This run uses the IHP SG13G2 PDK with a modified .lib file. The gates' delay, capacitance and power values were changed, so the results differ from those of the original IHP SG13G2. The other PDK files (.lef, .gds, wire RC) are unchanged.

[src/rtl/countdown_pkg.sv]
// -----------------------------------------------------------------------------
// countdown_pkg
// Shared definitions for the countdown timer slice.
//   WIDTH_DEFAULT : default counter width in bits
//   state_t       : FSM state encoding (IDLE, RUN, DONE)
// -----------------------------------------------------------------------------
package countdown_pkg;

   localparam int WIDTH_DEFAULT = 6;

   typedef enum logic [1:0] {
      IDLE = 2'd0,
      RUN  = 2'd1,
      DONE = 2'd2
   } state_t;

endpackage

[src/rtl/countdown_bit.sv]
// -----------------------------------------------------------------------------
// countdown_bit
// One bit of the down-counter.
// The cell holds a single register bit. A load takes priority over a
// decrement. A decrement toggles the bit when a borrow arrives from below.
// Ports:
//   clock      in  rising-edge clock
//   reset      in  synchronous active-low reset, clears the bit
//   ld         in  load strobe, selects ld_bit
//   ld_bit     in  value to load
//   dec        in  decrement qualifier for the whole counter
//   borrow_in  in  borrow from the next lower bit (1 for bit 0)
//   borrow_out out borrow to the next higher bit
//   q          out registered bit value
// -----------------------------------------------------------------------------
module countdown_bit (
   input  logic clock,
   input  logic reset,
   input  logic ld,
   input  logic ld_bit,
   input  logic dec,
   input  logic borrow_in,
   output logic borrow_out,
   output logic q
);

   // A borrow passes upward only through bits that are currently zero.
   assign borrow_out = borrow_in & ~q;

   always_ff @(posedge clock) begin
      if (!reset) begin
         q <= 1'b0;
      end else if (ld) begin
         q <= ld_bit;
      end else if (dec) begin
         q <= q ^ borrow_in;
      end
   end

endmodule

[src/rtl/countdown_timer.sv]
// -----------------------------------------------------------------------------
// countdown_timer
// Loadable down-counter with an IDLE/RUN/DONE FSM. The counter emits a
// one-cycle done pulse when it reaches terminal count.
// Optional feature: define COUNTDOWN_AUTO_RELOAD_EN to enable auto-reload.
// With auto-reload, terminal count reloads the last non-zero load value
// and the timer stays in RUN.
// Ports:
//   clock      in  rising-edge clock
//   reset      in  synchronous active-low reset
//   enable     in  decrement qualifier
//   load       in  load load_value and start; has priority over enable
//   load_value in  [WIDTH] start value, unsigned
//   count      out [WIDTH] remaining count, registered
//   busy       out high while in RUN, registered
//   done       out one-cycle terminal-count pulse, registered
// -----------------------------------------------------------------------------
module countdown_timer
   import countdown_pkg::*;
#(
   parameter int WIDTH = WIDTH_DEFAULT
) (
   input  logic             clock,
   input  logic             reset,
   input  logic             enable,
   input  logic             load,
   input  logic [WIDTH-1:0] load_value,
   output logic [WIDTH-1:0] count,
   output logic             busy,
   output logic             done
);

   state_t           state;
   state_t           state_nx;
   logic             busy_nx;
   logic             done_nx;
   logic             reload_fire;
   logic             cell_ld;
   logic             cell_dec;
   logic             at_one;
   logic             load_zero;
   logic [WIDTH-1:0] cell_val;
   logic [WIDTH:0]   borrow;

   assign at_one    = (count == WIDTH'(1));
   assign load_zero = (load_value == '0);

`ifdef COUNTDOWN_AUTO_RELOAD_EN
   logic [WIDTH-1:0] reload_q;

   always_ff @(posedge clock) begin
      if (!reset) begin
         reload_q <= '0;
      end else if (load && !load_zero) begin
         reload_q <= load_value;
      end
   end

   assign cell_val = load ? load_value : reload_q;
`else
   assign cell_val = load_value;
`endif

   // The final borrow-out is set only when every bit is zero. Gating the
   // decrement with it means the count can never wrap below zero.
   assign borrow[0] = 1'b1;
   assign cell_ld   = load | reload_fire;
   assign cell_dec  = (state == RUN) & enable & ~borrow[WIDTH];

   for (genvar i = 0; i < WIDTH; i++) begin : g_bit
      countdown_bit u_bit (
         .clock      (clock),
         .reset      (reset),
         .ld         (cell_ld),
         .ld_bit     (cell_val[i]),
         .dec        (cell_dec),
         .borrow_in  (borrow[i]),
         .borrow_out (borrow[i+1]),
         .q          (count[i])
      );
   end

   always_comb begin
      state_nx    = state;
      done_nx     = 1'b0;
      reload_fire = 1'b0;
      if (load) begin
         state_nx = load_zero ? DONE : RUN;
         done_nx  = load_zero;
      end else begin
         case (state)
            RUN: begin
               if (enable && at_one) begin
                  done_nx = 1'b1;
`ifdef COUNTDOWN_AUTO_RELOAD_EN
                  reload_fire = 1'b1;
`else
                  state_nx = DONE;
`endif
               end
            end
            DONE:    state_nx = IDLE;
            default: state_nx = state;
         endcase
      end
      busy_nx = (state_nx == RUN);
   end

   always_ff @(posedge clock) begin
      if (!reset) begin
         state <= IDLE;
         busy  <= 1'b0;
         done  <= 1'b0;
      end else begin
         state <= state_nx;
         busy  <= busy_nx;
         done  <= done_nx;
      end
   end

endmodule

[config.mk]
export PLATFORM = ihp-sg13g2
export DESIGN_NAME = countdown_timer
export DESIGN_NICKNAME = d
export VERILOG_FILES = /design/src/rtl/countdown_pkg.sv /design/src/rtl/countdown_bit.sv /design/src/rtl/countdown_timer.sv
export SDC_FILE = /design/constraint.sdc
export NUM_CORES = 1
export LEC_CHECK = 0
export BUFFER_PORTS_ARGS = -buffer_cell sg13g2_buf_2
export CORE_AREA = 25 25 88 91
export CTS_CLUSTER_DIAMETER = 80
export CTS_CLUSTER_SIZE = 4
export DETAILED_ROUTE_END_ITERATION = 12
export DIE_AREA = 0 0 113 116
export LIB_FILES = /design/modified/sg13g2_stdcell_typ_1p20V_25C.lib
export PLACE_DENSITY = 0.54
export SLEW_MARGIN = 20
export SYNTH_ARGS = -nofsm -noshare
export SYNTH_HDL_FRONTEND = slang
export SYNTH_HIERARCHICAL = 1
export SYNTH_SLANG_ARGS = --single-unit
[constraint.sdc]
create_clock -name clock -period 3.9 [get_ports clock]
set_clock_uncertainty 0.15 [all_clocks]
set_input_delay 0.585 -clock clock [delete_from_list [all_inputs] [get_ports clock]]
set_output_delay 0.585 -clock clock [all_outputs]
set_load 0.01 [all_outputs]
[ihp-sg13g2_excerpts/config.mk]
# Some lines of ihp-sg13g2/config.mk
# The design's config.mk overrides what is set with ?=.
export DONT_USE_CELLS += \
sg13g2_lgcp_1 \
sg13g2_sighold \
sg13g2_slgcp_1 \
sg13g2_dfrbp_2
export IO_PLACER_V ?= Metal2
export IO_PLACER_H ?= Metal3
export MIN_ROUTING_LAYER    ?= Metal2
export MAX_ROUTING_LAYER    ?= Metal5
[ihp-sg13g2_excerpts/tech.lef]
# Some lines of ihp-sg13g2/lef/sg13g2_tech.lef
LAYER Metal1
  TYPE ROUTING ;
  DIRECTION HORIZONTAL ;
  PITCH 0.42 ;
  WIDTH 0.16 ;
END Metal1
LAYER Metal2
  TYPE ROUTING ;
  DIRECTION VERTICAL ;
  PITCH 0.48 ;
  WIDTH 0.20 ;
END Metal2
LAYER Metal3
  TYPE ROUTING ;
  DIRECTION HORIZONTAL ;
  PITCH 0.42 ;
  WIDTH 0.20 ;
END Metal3
LAYER Metal4
  TYPE ROUTING ;
  DIRECTION VERTICAL ;
  PITCH 0.48 ;
  WIDTH 0.20 ;
END Metal4
LAYER Metal5
  TYPE ROUTING ;
  DIRECTION HORIZONTAL ;
  PITCH 0.42 ;
  WIDTH 0.20 ;
END Metal5
# Some lines of ihp-sg13g2/lef/sg13g2_stdcell.lef
SITE CoreSite
  CLASS CORE ;
  SIZE 0.48 BY 3.78 ;
END CoreSite
[ihp-sg13g2_excerpts/setRC.tcl]
# Some lines of ihp-sg13g2/setRC.tcl
# kohm/um and pF/um, for estimates until the routed wires are extracted.
set_layer_rc -layer Metal2 -resistance 2.53519E-03 -capacitance 1.69121E-04
set_layer_rc -layer Metal3 -resistance 1.54329E-03 -capacitance 1.82832E-04
set_layer_rc -layer Metal4 -resistance 6.31424E-04 -capacitance 1.66454E-04
set_layer_rc -layer Metal5 -resistance 6.84051E-04 -capacitance 8.57431E-05
set_wire_rc -signal -resistance 2.07259E-03 -capacitance 1.73072E-04
set_wire_rc -clock -resistance 2.48603E-03 -capacitance 1.44812E-04
[ihp-sg13g2_excerpts/modified/cells.lib]
/* modified .lib (not the original values) */
/* An excerpt, not the whole library; the values are the modified ones that the flow read. It holds,
   for a selection of cell families, the type with the most instances after synthesis (run 1). It
   also covers part of the worst setup path after layout (run 1). Some of that path's arcs have
   their delay table, with only the index points near the path's slews and loads. Of an arc's
   conditions, only those that set its delay on the path are kept. The other tables are samples, cut
   to their first index points. Other cells, attributes and tables are omitted. */
/* /design/modified/sg13g2_stdcell_typ_1p20V_25C.lib (modified) */
library (sg13g2_stdcell_typ_1p20V_25C) {
  delay_model : table_lookup;
  capacitive_load_unit (1,pf);
  leakage_power_unit : "1pW";
  time_unit : "1ns";
  voltage_unit : "1V";
  nom_voltage : 1.2;
  power_lut_template (POWER_7x7ds1) {
    variable_1 : input_transition_time;
    variable_2 : total_output_net_capacitance;
  }
  lu_table_template (TIMING_DELAY_7x7ds1) {
    variable_1 : input_net_transition;
    variable_2 : total_output_net_capacitance;
  }
  power_lut_template (passive_POWER_7x1ds1) {
    variable_1 : input_transition_time;
  }
  cell (sg13g2_a21oi_1) {
    area : 9.072;
    cell_leakage_power : 100.74;
    pin (Y) {
      direction : "output";
      function : "!((A1*A2)+B1)";
      max_capacitance : 0.3;
      timing () {
        related_pin : "A2";
        timing_sense : negative_unate;
        timing_type : combinational;
        cell_fall (TIMING_DELAY_7x7ds1) {
          index_1 ("0.0186, 0.0966");
          index_2 ("0.001, 0.0234");
          values ( \
            "0.0358556, 0.113359", \
            "0.0594707, 0.143978" \
          );
        }
      }
      internal_power () {
        related_pin : "B1";
        rise_power (POWER_7x7ds1) {
          index_1 ("0.0186, 0.0966, 0.174");
          index_2 ("0.001, 0.0234");
          values ( \
            "0.00229297, 0.00275047", \
            "0.00223219, 0.00249601", \
            "0.00238965, 0.00241774" \
          );
        }
      }
    }
    pin (A1) {
      direction : "input";
      capacitance : 0.00334545;
      rise_capacitance : 0.00331437;
      fall_capacitance : 0.00337653;
    }
    pin (A2) {
      direction : "input";
      capacitance : 0.00338493;
      rise_capacitance : 0.00343636;
      fall_capacitance : 0.00333351;
    }
    pin (B1) {
      direction : "input";
      capacitance : 0.0031949;
      rise_capacitance : 0.00327317;
      fall_capacitance : 0.00311665;
    }
  }
  cell (sg13g2_and3_1) {
    area : 12.7008;
    cell_leakage_power : 77.7309;
    pin (X) {
      direction : "output";
      function : "(A*B*C)";
      max_capacitance : 0.3;
      timing () {
        related_pin : "A";
        timing_sense : positive_unate;
        timing_type : combinational;
        cell_rise (TIMING_DELAY_7x7ds1) {
          index_1 ("0.0186, 0.0966, 0.174");
          index_2 ("0.001, 0.0234, 0.039");
          values ( \
            "0.0890014, 0.163853, 0.207376", \
            "0.120483, 0.19584, 0.239648", \
            "0.143401, 0.220277, 0.264107" \
          );
        }
      }
    }
    pin (A) {
      direction : "input";
      capacitance : 0.00218072;
      rise_capacitance : 0.0021746;
      fall_capacitance : 0.00218683;
    }
    pin (B) {
      direction : "input";
      capacitance : 0.00216239;
      rise_capacitance : 0.00219862;
      fall_capacitance : 0.00212617;
    }
    pin (C) {
      direction : "input";
      capacitance : 0.00216933;
      rise_capacitance : 0.00221588;
      fall_capacitance : 0.00212278;
    }
  }
  cell (sg13g2_dfrbpq_1) {
    area : 48.9888;
    cell_leakage_power : 479.885;
    pin (Q) {
      direction : "output";
      function : "IQ";
      max_capacitance : 0.3;
      timing () {
        related_pin : "CLK";
        timing_sense : non_unate;
        timing_type : rising_edge;
        cell_fall (TIMING_DELAY_7x7ds1) {
          index_1 ("0.0186, 0.0966, 0.174");
          index_2 ("0.001, 0.0234");
          values ( \
            "0.124971, 0.169386", \
            "0.155434, 0.199951", \
            "0.175913, 0.220407" \
          );
        }
      }
    }
    pin (CLK) {
      direction : "input";
      capacitance : 0.00365598;
      rise_capacitance : 0.00391954;
      fall_capacitance : 0.00334848;
      internal_power () {
        rise_power (passive_POWER_7x1ds1) {
          index_1 ("0.0186, 0.0966, 0.174");
          values ( \
            "0.00839557, 0.00810198, 0.00812204" \
          );
        }
      }
    }
    pin (D) {
      direction : "input";
      capacitance : 0.0018739;
      rise_capacitance : 0.00186058;
      fall_capacitance : 0.00188723;
    }
    pin (RESET_B) {
      direction : "input";
      capacitance : 0.00671439;
      rise_capacitance : 0.0067275;
      fall_capacitance : 0.00670346;
    }
    ff (IQ,IQN) {
      clear : "RESET_B'";
      clocked_on : "CLK";
      next_state : "D";
    }
  }
  cell (sg13g2_inv_1) {
    area : 5.4432;
    cell_leakage_power : 40.322;
    pin (Y) {
      direction : "output";
      function : "!(A)";
      max_capacitance : 0.3;
      timing () {
        related_pin : "A";
        timing_sense : negative_unate;
        timing_type : combinational;
        cell_rise (TIMING_DELAY_7x7ds1) {
          index_1 ("0.0186, 0.0966, 0.174");
          index_2 ("0.001, 0.0234, 0.039");
          values ( \
            "0.0158348, 0.0653706, 0.0986655", \
            "0.0306717, 0.0980818, 0.132703", \
            "0.0380837, 0.123993, 0.162652" \
          );
        }
      }
    }
    pin (A) {
      direction : "input";
      capacitance : 0.00246601;
      rise_capacitance : 0.00251051;
      fall_capacitance : 0.00242151;
    }
  }
  cell (sg13g2_nand2_2) {
    area : 10.8864;
    cell_leakage_power : 149.353;
    pin (Y) {
      direction : "output";
      function : "!(A*B)";
      max_capacitance : 0.6;
      timing () {
        related_pin : "B";
        timing_sense : negative_unate;
        timing_type : combinational;
        cell_rise (TIMING_DELAY_7x7ds1) {
          index_1 ("0.0186, 0.0966, 0.174");
          index_2 ("0.001, 0.0468");
          values ( \
            "0.0324888, 0.119229", \
            "0.06438, 0.176225", \
            "0.0807832, 0.221821" \
          );
        }
      }
    }
    pin (A) {
      direction : "input";
      capacitance : 0.00676586;
      rise_capacitance : 0.00687791;
      fall_capacitance : 0.00665383;
    }
    pin (B) {
      direction : "input";
      capacitance : 0.00691289;
      rise_capacitance : 0.0072023;
      fall_capacitance : 0.00662348;
    }
  }
  cell (sg13g2_nor2_1) {
    area : 7.2576;
    pin (Y) {
      direction : "output";
      function : "!(A+B)";
      max_capacitance : 0.3;
      timing () {
        related_pin : "A";
        timing_sense : negative_unate;
        timing_type : combinational;
        cell_fall (TIMING_DELAY_7x7ds1) {
          index_1 ("0.0186, 0.0966, 0.174");
          index_2 ("0.039, 0.0648");
          values ( \
            "0.113482, 0.171643", \
            "0.163632, 0.222821", \
            "0.206092, 0.270364" \
          );
        }
      }
    }
    pin (A) {
      direction : "input";
      capacitance : 0.00279743;
      rise_capacitance : 0.00277121;
      fall_capacitance : 0.00282365;
    }
    pin (B) {
      direction : "input";
      capacitance : 0.00268554;
      rise_capacitance : 0.00275335;
      fall_capacitance : 0.00261771;
    }
  }
  cell (sg13g2_nor2b_1) {
    area : 9.072;
    cell_leakage_power : 115.93;
    pin (Y) {
      direction : "output";
      function : "!(A+!B_N)";
      max_capacitance : 0.3;
      timing () {
        related_pin : "A";
        timing_sense : negative_unate;
        timing_type : combinational;
        cell_rise (TIMING_DELAY_7x7ds1) {
          index_1 ("0.0186, 0.0966");
          index_2 ("0.001, 0.0234");
          values ( \
            "0.0360284, 0.17145", \
            "0.0594192, 0.207427" \
          );
        }
      }
    }
    pin (A) {
      direction : "input";
      capacitance : 0.0026896;
      rise_capacitance : 0.00275759;
      fall_capacitance : 0.00262161;
    }
    pin (B_N) {
      direction : "input";
      capacitance : 0.00208466;
      rise_capacitance : 0.00211244;
      fall_capacitance : 0.00205688;
    }
  }
  cell (sg13g2_o21ai_1) {
    area : 9.072;
    cell_leakage_power : 97.5128;
    pin (Y) {
      direction : "output";
      function : "!((A1+A2)*B1)";
      max_capacitance : 0.3;
      timing () {
        related_pin : "A1";
        timing_sense : negative_unate;
        timing_type : combinational;
        cell_rise (TIMING_DELAY_7x7ds1) {
          index_1 ("0.0186, 0.0966");
          index_2 ("0.001, 0.0234");
          values ( \
            "0.0802098, 0.268352", \
            "0.114418, 0.307238" \
          );
        }
      }
    }
    pin (A1) {
      direction : "input";
      capacitance : 0.0032704;
      rise_capacitance : 0.00336025;
      fall_capacitance : 0.00318055;
    }
    pin (A2) {
      direction : "input";
      capacitance : 0.00324038;
      rise_capacitance : 0.00342171;
      fall_capacitance : 0.00305905;
    }
    pin (B1) {
      direction : "input";
      capacitance : 0.00311334;
      rise_capacitance : 0.00320063;
      fall_capacitance : 0.00302605;
    }
  }
  cell (sg13g2_or2_1) {
    area : 9.072;
    cell_leakage_power : 113.746;
    pin (X) {
      direction : "output";
      function : "(A+B)";
      max_capacitance : 0.3;
      timing () {
        related_pin : "A";
        timing_sense : positive_unate;
        timing_type : combinational;
        cell_rise (TIMING_DELAY_7x7ds1) {
          index_1 ("0.0186, 0.0966, 0.174");
          index_2 ("0.001, 0.0234");
          values ( \
            "0.060876, 0.132128", \
            "0.101013, 0.17283", \
            "0.126897, 0.199653" \
          );
        }
      }
    }
    pin (A) {
      direction : "input";
      capacitance : 0.00246875;
      rise_capacitance : 0.0024593;
      fall_capacitance : 0.00247819;
    }
    pin (B) {
      direction : "input";
      capacitance : 0.00229712;
      rise_capacitance : 0.00234896;
      fall_capacitance : 0.00224527;
    }
  }
  cell (sg13g2_tiehi) {
    area : 7.2576;
    cell_leakage_power : 46.4529;
    pin (L_HI) {
      direction : "output";
      function : "1";
    }
  }
  cell (sg13g2_xor2_1) {
    area : 14.5152;
    cell_leakage_power : 94.2567;
    pin (X) {
      direction : "output";
      function : "(A^B)";
      max_capacitance : 0.3;
      timing () {
        related_pin : "B";
        timing_sense : positive_unate;
        timing_type : combinational;
        when : "!A";
        cell_rise (TIMING_DELAY_7x7ds1) {
          index_1 ("0.0186, 0.0966");
          index_2 ("0.001, 0.0234");
          values ( \
            "0.0643786, 0.174878", \
            "0.0913114, 0.203679" \
          );
        }
      }
      internal_power () {
        related_pin : "B";
        rise_power (POWER_7x7ds1) {
          index_1 ("0.0186, 0.0966");
          index_2 ("0.001, 0.0234, 0.039");
          values ( \
            "0.00482401, 0.00453976, 0.00439281", \
            "0.00435092, 0.00431324, 0.00421829" \
          );
        }
      }
    }
    pin (A) {
      direction : "input";
      capacitance : 0.00517074;
      rise_capacitance : 0.00523229;
      fall_capacitance : 0.00510919;
    }
    pin (B) {
      direction : "input";
      capacitance : 0.00462205;
      rise_capacitance : 0.00469509;
      fall_capacitance : 0.00454901;
    }
  }
}
Results with the modified .lib:
[The excerpt's cells in the synthesized netlist (run 1)]
Cells by type
  dfrbpq_1: number 10, total area 489.9 um^2
  a21oi_1: number 8, total area 72.6 um^2
  inv_1: number 8, total area 43.5 um^2
  tiehi: number 7, total area 50.8 um^2
  xor2_1: number 6, total area 87.1 um^2
  nand2_2: number 6, total area 65.3 um^2
  nor2b_1: number 6, total area 54.4 um^2
  o21ai_1: number 6, total area 54.4 um^2
  nor2_1: number 2, total area 14.5 um^2
  and3_1: number 1, total area 12.7 um^2
  or2_1: number 1, total area 9.1 um^2
  types not in the excerpt (7): number 10, total area 121.5 um^2
  total: number 71, total area 1075.9 um^2

[Cell delays on the worst setup path of the routed design (run 1)]
With extracted wires. A load is pins plus wire; the timer also models wire resistance, so a delay can differ from the table's value at that load.
Launch
  path kind: flip-flop to flip-flop
  launch clock arrival: 0.1981 ns
Arcs
  dfrbpq_1: pins CLK to Q, edges rise to fall, wire delay to the input 0.0000 ns, input slew 0.0836 ns, load capacitance 0.0205 pF, cell delay 0.1889 ns, arrival at the output 0.3870 ns
  nor2b_1: pins A to Y, edges fall to rise, wire delay to the input 0.0003 ns, input slew 0.0573 ns, load capacitance 0.0131 pF, cell delay 0.1243 ns, arrival at the output 0.5116 ns
  nor2b_1: pins B_N to Y, edges rise to rise, wire delay to the input 0.0001 ns, input slew 0.1294 ns, load capacitance 0.0106 pF, cell delay 0.1745 ns, arrival at the output 0.6862 ns
  nor2b_1: pins B_N to Y, edges rise to rise, wire delay to the input 0.0000 ns, input slew 0.1088 ns, load capacitance 0.0104 pF, cell delay 0.1674 ns, arrival at the output 0.8537 ns
  nor2b_1: pins B_N to Y, edges rise to rise, wire delay to the input 0.0000 ns, input slew 0.1085 ns, load capacitance 0.0105 pF, cell delay 0.1676 ns, arrival at the output 1.0213 ns
  nor2b_1: pins B_N to Y, edges rise to rise, wire delay to the input 0.0001 ns, input slew 0.1073 ns, load capacitance 0.0100 pF, cell delay 0.1642 ns, arrival at the output 1.1856 ns
  nor2b_1: pins B_N to Y, edges rise to rise, wire delay to the input 0.0000 ns, input slew 0.1035 ns, load capacitance 0.0034 pF, cell delay 0.1239 ns, arrival at the output 1.3095 ns
  nor2_1: pins A to Y, edges rise to fall, wire delay to the input 0.0000 ns, input slew 0.0540 ns, load capacitance 0.0482 pF, cell delay 0.1566 ns, arrival at the output 1.4661 ns
  nand2_2: pins B to Y, edges fall to rise, wire delay to the input 0.0008 ns, input slew 0.1594 ns, load capacitance 0.0058 pF, cell delay 0.0918 ns, arrival at the output 1.5587 ns
  xor2_1: pins B to X, edges rise to rise, wire delay to the input 0.0000 ns, input slew 0.0658 ns, load capacitance 0.0054 pF, cell delay 0.1026 ns, arrival at the output 1.6613 ns
  a21oi_1: pins A2 to Y, edges rise to fall, wire delay to the input 0.0001 ns, input slew 0.0638 ns, load capacitance 0.0023 pF, cell delay 0.0541 ns, arrival at the output 1.7155 ns
At the end point
  data arrival time: 1.7155 ns
  required time: 3.8562 ns
  setup slack: 2.1407 ns

Results with the modified .lib:
==> metrics.log, run 1 <==
[metrics] run status: finished, final reports clean
[metrics] Initial Util: 26.8%
[metrics] basic-gate share of the synthesized area counting and, or, nand and nor cells: approximately a quarter
[metrics] per-instance average area after synthesis: roughly 15 um2
[metrics] GP Congestion: between 0.5 and 0.6
[metrics] DRT Wirelength: 2.12 mm
[metrics] Mapped Area: 0.00108 mm2
[metrics] worst-margin pin slew: between 0.4 and 0.5 ns
[metrics] Cells after DPL: 94
[metrics] maximum number of buffers from clock root to sink: 2
[metrics] sort of element at the end of the critical path: register
[metrics] via count of the first global-routing pass: 530
[metrics] sequential share of the synthesized area: 45.5%
[metrics] clock sink count: 10
[metrics] stage delay of the slowest cell on the critical path: roughly 0.19 ns
[metrics] First-pass DRT Iterations: 2
[metrics] number of setup buffers added after CTS: 0
[metrics] Post-route DRC: 0
[metrics] clock edge transition at the registers on the reported setup and hold paths: 0.08 ns
[metrics] placement row count: 17
[metrics] capture point of the worst reg-to-reg path: g_bit[2].u_bit/q$_SDFFE_PN0P_
[metrics] number of cells on the worst hold path: 2
[metrics] worst hold margin: 0.147 ns
[metrics] share of layout cells above drive strength 1: 28.9%
[metrics] Max Fclk: 568 MHz
[metrics] Crit Path Class: reg2reg
[metrics] flops & latches, synth: 10
[metrics] cell type with the highest aggregate area in the netlist: sg13g2_dfrbpq_1
[metrics] signal arrival time at the worst endpoint: 1.72 ns
[metrics] Via density: 4.84
[metrics] finished layout cell area: 0.00130 mm2
[metrics] Tot GR Track Use: 2.45%
[metrics] overall die width: 113 um
[metrics] Metal4 Use GR: 0%
[metrics] synthesized-area fraction occupied by xor and xnor cells: 8.09%
[metrics] antenna fix cells: 0
[metrics] global routing Metal3 resource utilization: 4.42%
[metrics] number of max-slew violations in the final report: 0
[metrics] placeable core region: 0.00401 mm2
[metrics] average routed wire per standard cell: 21.9 um
[metrics] Top FF cell, synth: sg13g2_dfrbpq_1
[metrics] Final Instance Count excl. Fillers: 97
[metrics] static power due to leakage: around 140 nW
[metrics] series of cell instances along the critical path: nor2b_1, nor2b_1, nor2b_1, nor2b_1, nor2b_1, nor2b_1, nor2_1, nand2_2, xor2_1, a21oi_1
[metrics] number of synthesis warnings: 9
[metrics] Tap Cells: 0
[metrics] number of input and output port buffers inserted: 17
[metrics] R2R Setup Slk: 2.14 ns
[metrics] Cell variety after synth: 18
[metrics] synth-to-layout area growth: 20.9%
[metrics] RSZ-0062 raised after global routing: false
[metrics] Root Driver: sg13g2_buf_2
[metrics] hold violation total from the final report: 0
[metrics] wire length of the first global-routing pass: 3.37 mm
[metrics] pins over their fanout limit: 0
[metrics] post-cts sizing count: 0
[metrics] top post-synthesis cells by area: sg13g2_dfrbpq_1, sg13g2_xor2_1, sg13g2_a21oi_1
[metrics] slew margin rel.: 82.4%
[metrics] total of endpoints with negative setup slack in the final report: 0
[metrics] ratio of final minimum period to clock period: around 45%
[metrics] Initial DRC Count: 6
[metrics] Global Route Metal2 Usage: 5.45%
[metrics] synthesized netlist cell count: 71
[metrics] peak ir drop on the vdd network: approximately 0.55 mV
[metrics] clock latency on the worst-skew pair: 0.20 ns
[metrics] standard cell with the maximum stage delay on the critical path: sg13g2_dfrbpq_1
[metrics] WHS Endpoint: state[1]$_SDFF_PN0_
[metrics] Setup crit start kind: register
[metrics] final net count: 109
[metrics] largest family of logic cells by synthesized area: simple AND/OR/NAND/NOR gates
[metrics] hold_sp: state[0]$_SDFF_PN0_
[metrics] Compound-Gate Fraction of Synth Area: 12.8%
[metrics] worst hold path class: reg2reg
[metrics] count of vias placed by the detailed router: 469
[metrics] number of buffers created by CTS: 3
[metrics] placed cell areas: 0.00127 mm2
[metrics] reg-to-reg critical path startpoint: g_bit[0].u_bit/q$_SDFFE_PN0P_
[metrics] total congestion overflow after global routing: 0
[metrics] total power divided by cell area: 131 mW/mm2
[metrics] H-tree levels: 1
[metrics] required time of the critical path: 3.86 ns
[metrics] clock tree from TritonCTS: built
[metrics] mux cell area share after synthesis: 0%
[metrics] hold buffer count at cts: 0
[metrics] total negative slack: 0 ns
[metrics] final cell utilization of the core: 32.4%
[metrics] number of antenna violations at the first check in global routing: 0
[metrics] largest net degree at the start of global routing: 9
[metrics] commonest non-fill, non-tap cells in the layout: sg13g2_buf_2, sg13g2_tiehi, sg13g2_dfrbpq_1
[metrics] most common cell type on the critical path: sg13g2_nor2b_1
[metrics] Total Die Area: 0.0131 mm2
[metrics] chip height: roughly 120 um
[metrics] GRT Max-Usage Layer: Metal2
[metrics] total I/O pin count: 18
[metrics] number of cells traversed by the worst register-to-register path: 10
[metrics] final critical-path required period: 1.76 ns
[metrics] Detail Route Antenna Nets: 0
[metrics] share of Yosys cell area claimed by the top area cell type: 45.5%
[metrics] DP HPWL: around 1.8 mm
[metrics] Max-Cap Viols: 0
[metrics] most frequent standard cell in the layout excluding fill and tap cells: sg13g2_buf_2
[metrics] highest fanout seen on the critical path: 6
worst max-delay path: cells and delay by family, from the launching register on:
kind	cells	cell delay, ns
flip-flops	1	0.19
XOR/XNOR	1	0.10
AND/OR/NAND/NOR	8	1.16
AO/OA/AOI/OAI	1	0.05
logic make-up (layout without fill, tap and decap cells):
kind of cell,count (synthesis),in the layout
simple gates,25,25
compound gates,15,15
flops,10,10
buf+inv,8,29
other cells,7,12
xor+xnor,6,6
per-layer routing:
layer | part of all wire, % | wire length, um
Metal5 | 0 | 0
Metal4 | 0 | 0
Metal3 | 50 | 1060
Metal2 | 50 | 1060
how the worst max path moves through the flow:
stage	from	to	slack [ns]	cells past startpoint
CTS	g_bit[0].u_bit/q$_SDFFE_PN0P_	g_bit[5].u_bit/q$_SDFFE_PN0P_	2.13	10
finish	g_bit[0].u_bit/q$_SDFFE_PN0P_	g_bit[2].u_bit/q$_SDFFE_PN0P_	2.14	10
floorplan	g_bit[0].u_bit/q$_SDFFE_PN0P_	g_bit[2].u_bit/q$_SDFFE_PN0P_	2.29	10
detailed placement	enable	g_bit[5].u_bit/q$_SDFFE_PN0P_	2.13	6
global placement	enable	g_bit[2].u_bit/q$_SDFFE_PN0P_	2.15	6
global route	g_bit[0].u_bit/q$_SDFFE_PN0P_	g_bit[5].u_bit/q$_SDFFE_PN0P_	1.96	10
report_power, final:
| part | internal (mW) | switching [mW] |
|---|---|---|
| clock network | 0.00909 | 0.0247 |
| registers | 0.109 | 0.00381 |
| logic | 0.00888 | 0.0148 |
| total | 0.127 | 0.0432 |
Yosys cell counts, drive strengths merged (2+ instances only):
cell     n
tiehi    7
nor4     2
inv      8
nor2b    6
nor2     2
nor3     2
nand2    6
o21ai    6
dfrbpq  10
a21oi    8
xor2     6
nand2b   2
sequential cells by signal, summed over array words and instances (netlist names):
register,count
busy,1
done,1
g_bit.u_bit/q,6
state,2
final cells by class:
class,instances,area (um2)
tie cells,12,87.1
clock buffers,3,27.2
fillers,279,2710
multi-input cells,46,492
flip-flops and latches,10,490
repair buffers,18,161
inverters,8,43.5
per-stage QoR:
stage,total power [mW],worst slack (ns)
finish,0.170,2.14
global route,0.181,1.96
CTS,0.173,2.13
detailed placement,0.139,2.13
global placement,0.139,2.15
floorplan,0.129,2.29
No activity file was read; power rests on OpenSTA's default activity.
==> run 2: changes to the inputs <==
Clock period 3.9 ns to 1.8 ns, I/O delays scaled along.
Results with the modified .lib:
==> run 2 against run 1 <==
Compared with the run above:
- cell count stayed put
- core utilization is 0.27 points higher
- via count is 3.4% higher
- sequential share of layout area is 0.31 points lower
- critical path depth stayed put
- clock-buffer cell count stayed put
- clock power is 120% higher
==> metrics.log, run 2 (synthesis gave the netlist of run 1 again) <==
[metrics] antenna fix cells: 0 (unchanged)
[metrics] worst-margin pin slew: 0.250 ns (-0.191 ns)
[metrics] run status: finished, final reports clean
[metrics] total I/O pin count: 18 (unchanged)
[metrics] highest fanout seen on the critical path: 6 (unchanged)
[metrics] final cell utilization of the core: 32.7% (+0.27 points)
[metrics] internal power of the cells: 0.276 mW (+120%)
[metrics] commonest non-fill, non-tap cells in the layout: sg13g2_buf_2, sg13g2_tiehi, sg13g2_dfrbpq_1
[metrics] Cells after DPL: 94 (unchanged)
[metrics] finished layout cell area: 0.00131 mm2 (+0.84%)
[metrics] H-tree levels: 1 (unchanged)
[metrics] Max Fclk: 609 MHz (+7.2%)
[metrics] total congestion overflow after global routing: 0 (unchanged)
[metrics] Initial Util: 26.8% (unchanged)
[metrics] total negative slack: 0 ns (unchanged)
[metrics] number of antenna violations at the first check in global routing: 0 (unchanged)
[metrics] peak ir drop on the vdd network: 1.17 mV (+110%)
[metrics] maximum number of buffers from clock root to sink: 2 (unchanged)
[metrics] ratio of final minimum period to clock period: 91.2% (+46 points)
[metrics] Initial DRC Count: 18 (+12)
[metrics] register ranked first by flip-flop count: g_bit.u_bit/q
[metrics] count of vias placed by the detailed router: 485 (+3.4%)
[metrics] number of buffers created by CTS: 3 (unchanged)
[metrics] clock latency on the worst-skew pair: 0.20 ns (about the same)
[metrics] Final Instance Count excl. Fillers: 97 (unchanged)
[metrics] launch point of the critical path: g_bit[0].u_bit/q$_SDFFE_PN0P_
[metrics] hold_sp: load
[metrics] clock tree from TritonCTS: built
[metrics] largest registers ranked by flip-flop count: g_bit.u_bit/q x6, state x2
[metrics] share of layout cells above drive strength 1: 32.0% (+3.1 points)
[metrics] reg-to-reg critical path startpoint: g_bit[0].u_bit/q$_SDFFE_PN0P_
[metrics] Tot GR Track Use: 2.30% (-0.15 points)
[metrics] Max-Cap Viols: 0 (unchanged)
[metrics] overall die width: 113 um (unchanged)
[metrics] Setup crit start kind: register
[metrics] P_sw: 0.0959 mW (+120%)
[metrics] stage delay of the slowest cell on the critical path: 0.18 ns (about the same)
[metrics] Crit path buffers/inverters: 0 (unchanged)
[metrics] Tap Cells: 0 (unchanged)
[metrics] most common cell type on the critical path: sg13g2_nor2b_1
[metrics] Root Driver: sg13g2_buf_2
[metrics] top cell family by delay on the critical path: simple AND/OR/NAND/NOR gates
[metrics] wire length of the first global-routing pass: 3.25 mm (-3.6%)
[metrics] First-pass DRT Iterations: 4 (+2)
[metrics] capture point of the worst reg-to-reg path: g_bit[5].u_bit/q$_SDFFE_PN0P_
[metrics] highest layer used for signal routing: Metal4
[metrics] largest net degree at the start of global routing: 9 (unchanged)
[metrics] signal arrival time at the worst endpoint: 1.60 ns (-0.12 ns)
[metrics] total of endpoints with negative setup slack in the final report: 0 (unchanged)
[metrics] Metal2 routed wirelength after detailed routing: 953 um (-9.8%)
[metrics] total power divided by cell area: 284 mW/mm2 (+120%)
[metrics] Total Die Area: 0.0131 mm2 (unchanged)
[metrics] post-cts sizing count: 0 (unchanged)
[metrics] routed wl Metal3: 1.06 mm (-0.56%)
[metrics] required time of the critical path: 1.76 ns (-2.10 ns)
[metrics] clock sink count: 10 (unchanged)
[metrics] clock edge transition at the registers on the reported setup and hold paths: 0.09 ns (about the same)
[metrics] chip height: 116 um (unchanged)
[metrics] proportion of total power due to net switching: 25.7% (+0.39 points)
[metrics] hold violation total from the final report: 0 (unchanged)
[metrics] R2R Setup Slk: 0.16 ns (-1.98 ns)
[metrics] average routed wire per standard cell: 20.9 um (-4.3%)
[metrics] most frequent standard cell in the layout excluding fill and tap cells: sg13g2_buf_2
[metrics] combinational share of power: 14.1% (+0.2 points)
[metrics] via count of the first global-routing pass: 507 (-4.3%)
[metrics] last element of the critical path: g_bit[5].u_bit/q$_SDFFE_PN0P_
[metrics] slew margin rel.: 90.0% (+7.6 points)
[metrics] Metal4 wire len: 18 um (+18 um)
[metrics] Via density: 5.00 (+3.4%)
[metrics] static power due to leakage: 137 nW (+0.87%)
[metrics] number of setup buffers added after CTS: 0 (unchanged)
[metrics] placed cell areas: 0.00127 mm2 (unchanged)
[metrics] stages on the worst setup path: 10 (unchanged)
[metrics] worst hold path class: in2reg
[metrics] final net count: 109 (unchanged)
[metrics] synth-to-layout area growth: 21.9%
[metrics] clock share of power: 20.2% (+0.3 points)
[metrics] sequential share of power: 65.6% (-0.7 points)
[metrics] RSZ-0062 raised after global routing: false
[metrics] placeable core region: 0.00401 mm2 (unchanged)
[metrics] final critical-path required period: 1.64 ns (-0.117 ns)
[metrics] number of max-slew violations in the final report: 0 (unchanged)
[metrics] GP Congestion: 0.507 (-2.7%)
[metrics] number of cells traversed by the worst register-to-register path: 10 (unchanged)
[metrics] number of input and output port buffers inserted: 17 (unchanged)
[metrics] DRT Wirelength: 2.03 mm (-4.3%)
[metrics] sort of element at the end of the critical path: register
[metrics] worst hold margin: 0.114 ns (-0.0325 ns)
[metrics] Detail Route Antenna Nets: 0 (unchanged)
[metrics] series of cell instances along the critical path: nor2b_1, nor2b_1, nor2b_2, nor2b_2, nor2b_1, nor2b_1, nor2_2, nand2_2, xor2_1, a21oi_1
[metrics] Crit Path Class: reg2reg
[metrics] Post-route DRC: 0 (unchanged)
[metrics] hold buffer count at cts: 0 (unchanged)
[metrics] placement row count: 17 (unchanged)
[metrics] flip-flop count of the largest register after layout: 6 (unchanged)
[metrics] pins over their fanout limit: 0 (unchanged)
[metrics] standard cell with the maximum stage delay on the critical path: sg13g2_dfrbpq_1
[metrics] DP HPWL: 1.71 mm (-5.0%)
==> run 2: cell count changes in the layout (fill, tap and decap cells not counted) <==
| cell | before | now |
|---|---|---|
| sg13g2_nor2_1 | 2 | 1 |
| sg13g2_nor2b_2 | 0 | 2 |
| sg13g2_nor2b_1 | 6 | 4 |
| sg13g2_nor2_2 | 0 | 1 |
==> run 2: cell type report <==
cell class	count	area, um2
inverter	8	43.5
fill	275	2700
timing repair buffer	18	161
sequential	10	490
multi-input combinational	46	503
clock buffer	3	27.2
tie	12	87.1
==> run 2: how the worst min path moves through the flow <==
stage	end	slack [ns]	cells after the start
after floorplan	state[1]$_SDFF_PN0_	0.11	2
after global placement	state[1]$_SDFF_PN0_	0.13	2
after detailed placement	state[1]$_SDFF_PN0_	0.14	2
after global routing	g_bit[3].u_bit/q$_SDFFE_PN0P_	0.12	3
after CTS	g_bit[3].u_bit/q$_SDFFE_PN0P_	0.11	3
final	g_bit[3].u_bit/q$_SDFFE_PN0P_	0.11	3
==> run 2: through the flow <==
| step | power, mW | setup slack (ns) |
|---|---|---|
| finish | 0.372 | 0.158 |
| detailed placement | 0.301 | 0.0985 |
| global placement | 0.301 | 0.102 |
| floorplan | 0.279 | 0.193 |
| CTS | 0.374 | 0.0644 |
| global route | 0.392 | 0.0188 |
==> run 2: power groups by stage <==
stage | registers (mW) | clock network [mW] | logic [mW]
4_1_cts | 0.244 | 0.0777 | 0.0521
3_3_place_gp | 0.250 | 0 | 0.0510
5_1_grt | 0.246 | 0.0861 | 0.0602
3_5_place_dp | 0.249 | 0 | 0.0517
2_1_floorplan | 0.250 | 0 | 0.0291
6_report | 0.244 | 0.0754 | 0.0526
==> run 2: worst min-delay path, cell delays in order <==
cell            delay (ns)
sg13g2_buf_2          0.09
sg13g2_inv_1          0.04
sg13g2_a21oi_1        0.04
==> run 2: layer usage <==
metal / vias up / GRT usage [%]
Metal5: - / 0
Metal4: 0 / 0
Metal3: 2 / 4.12
Metal2: 209 / 5.17
Metal1: 274 / -
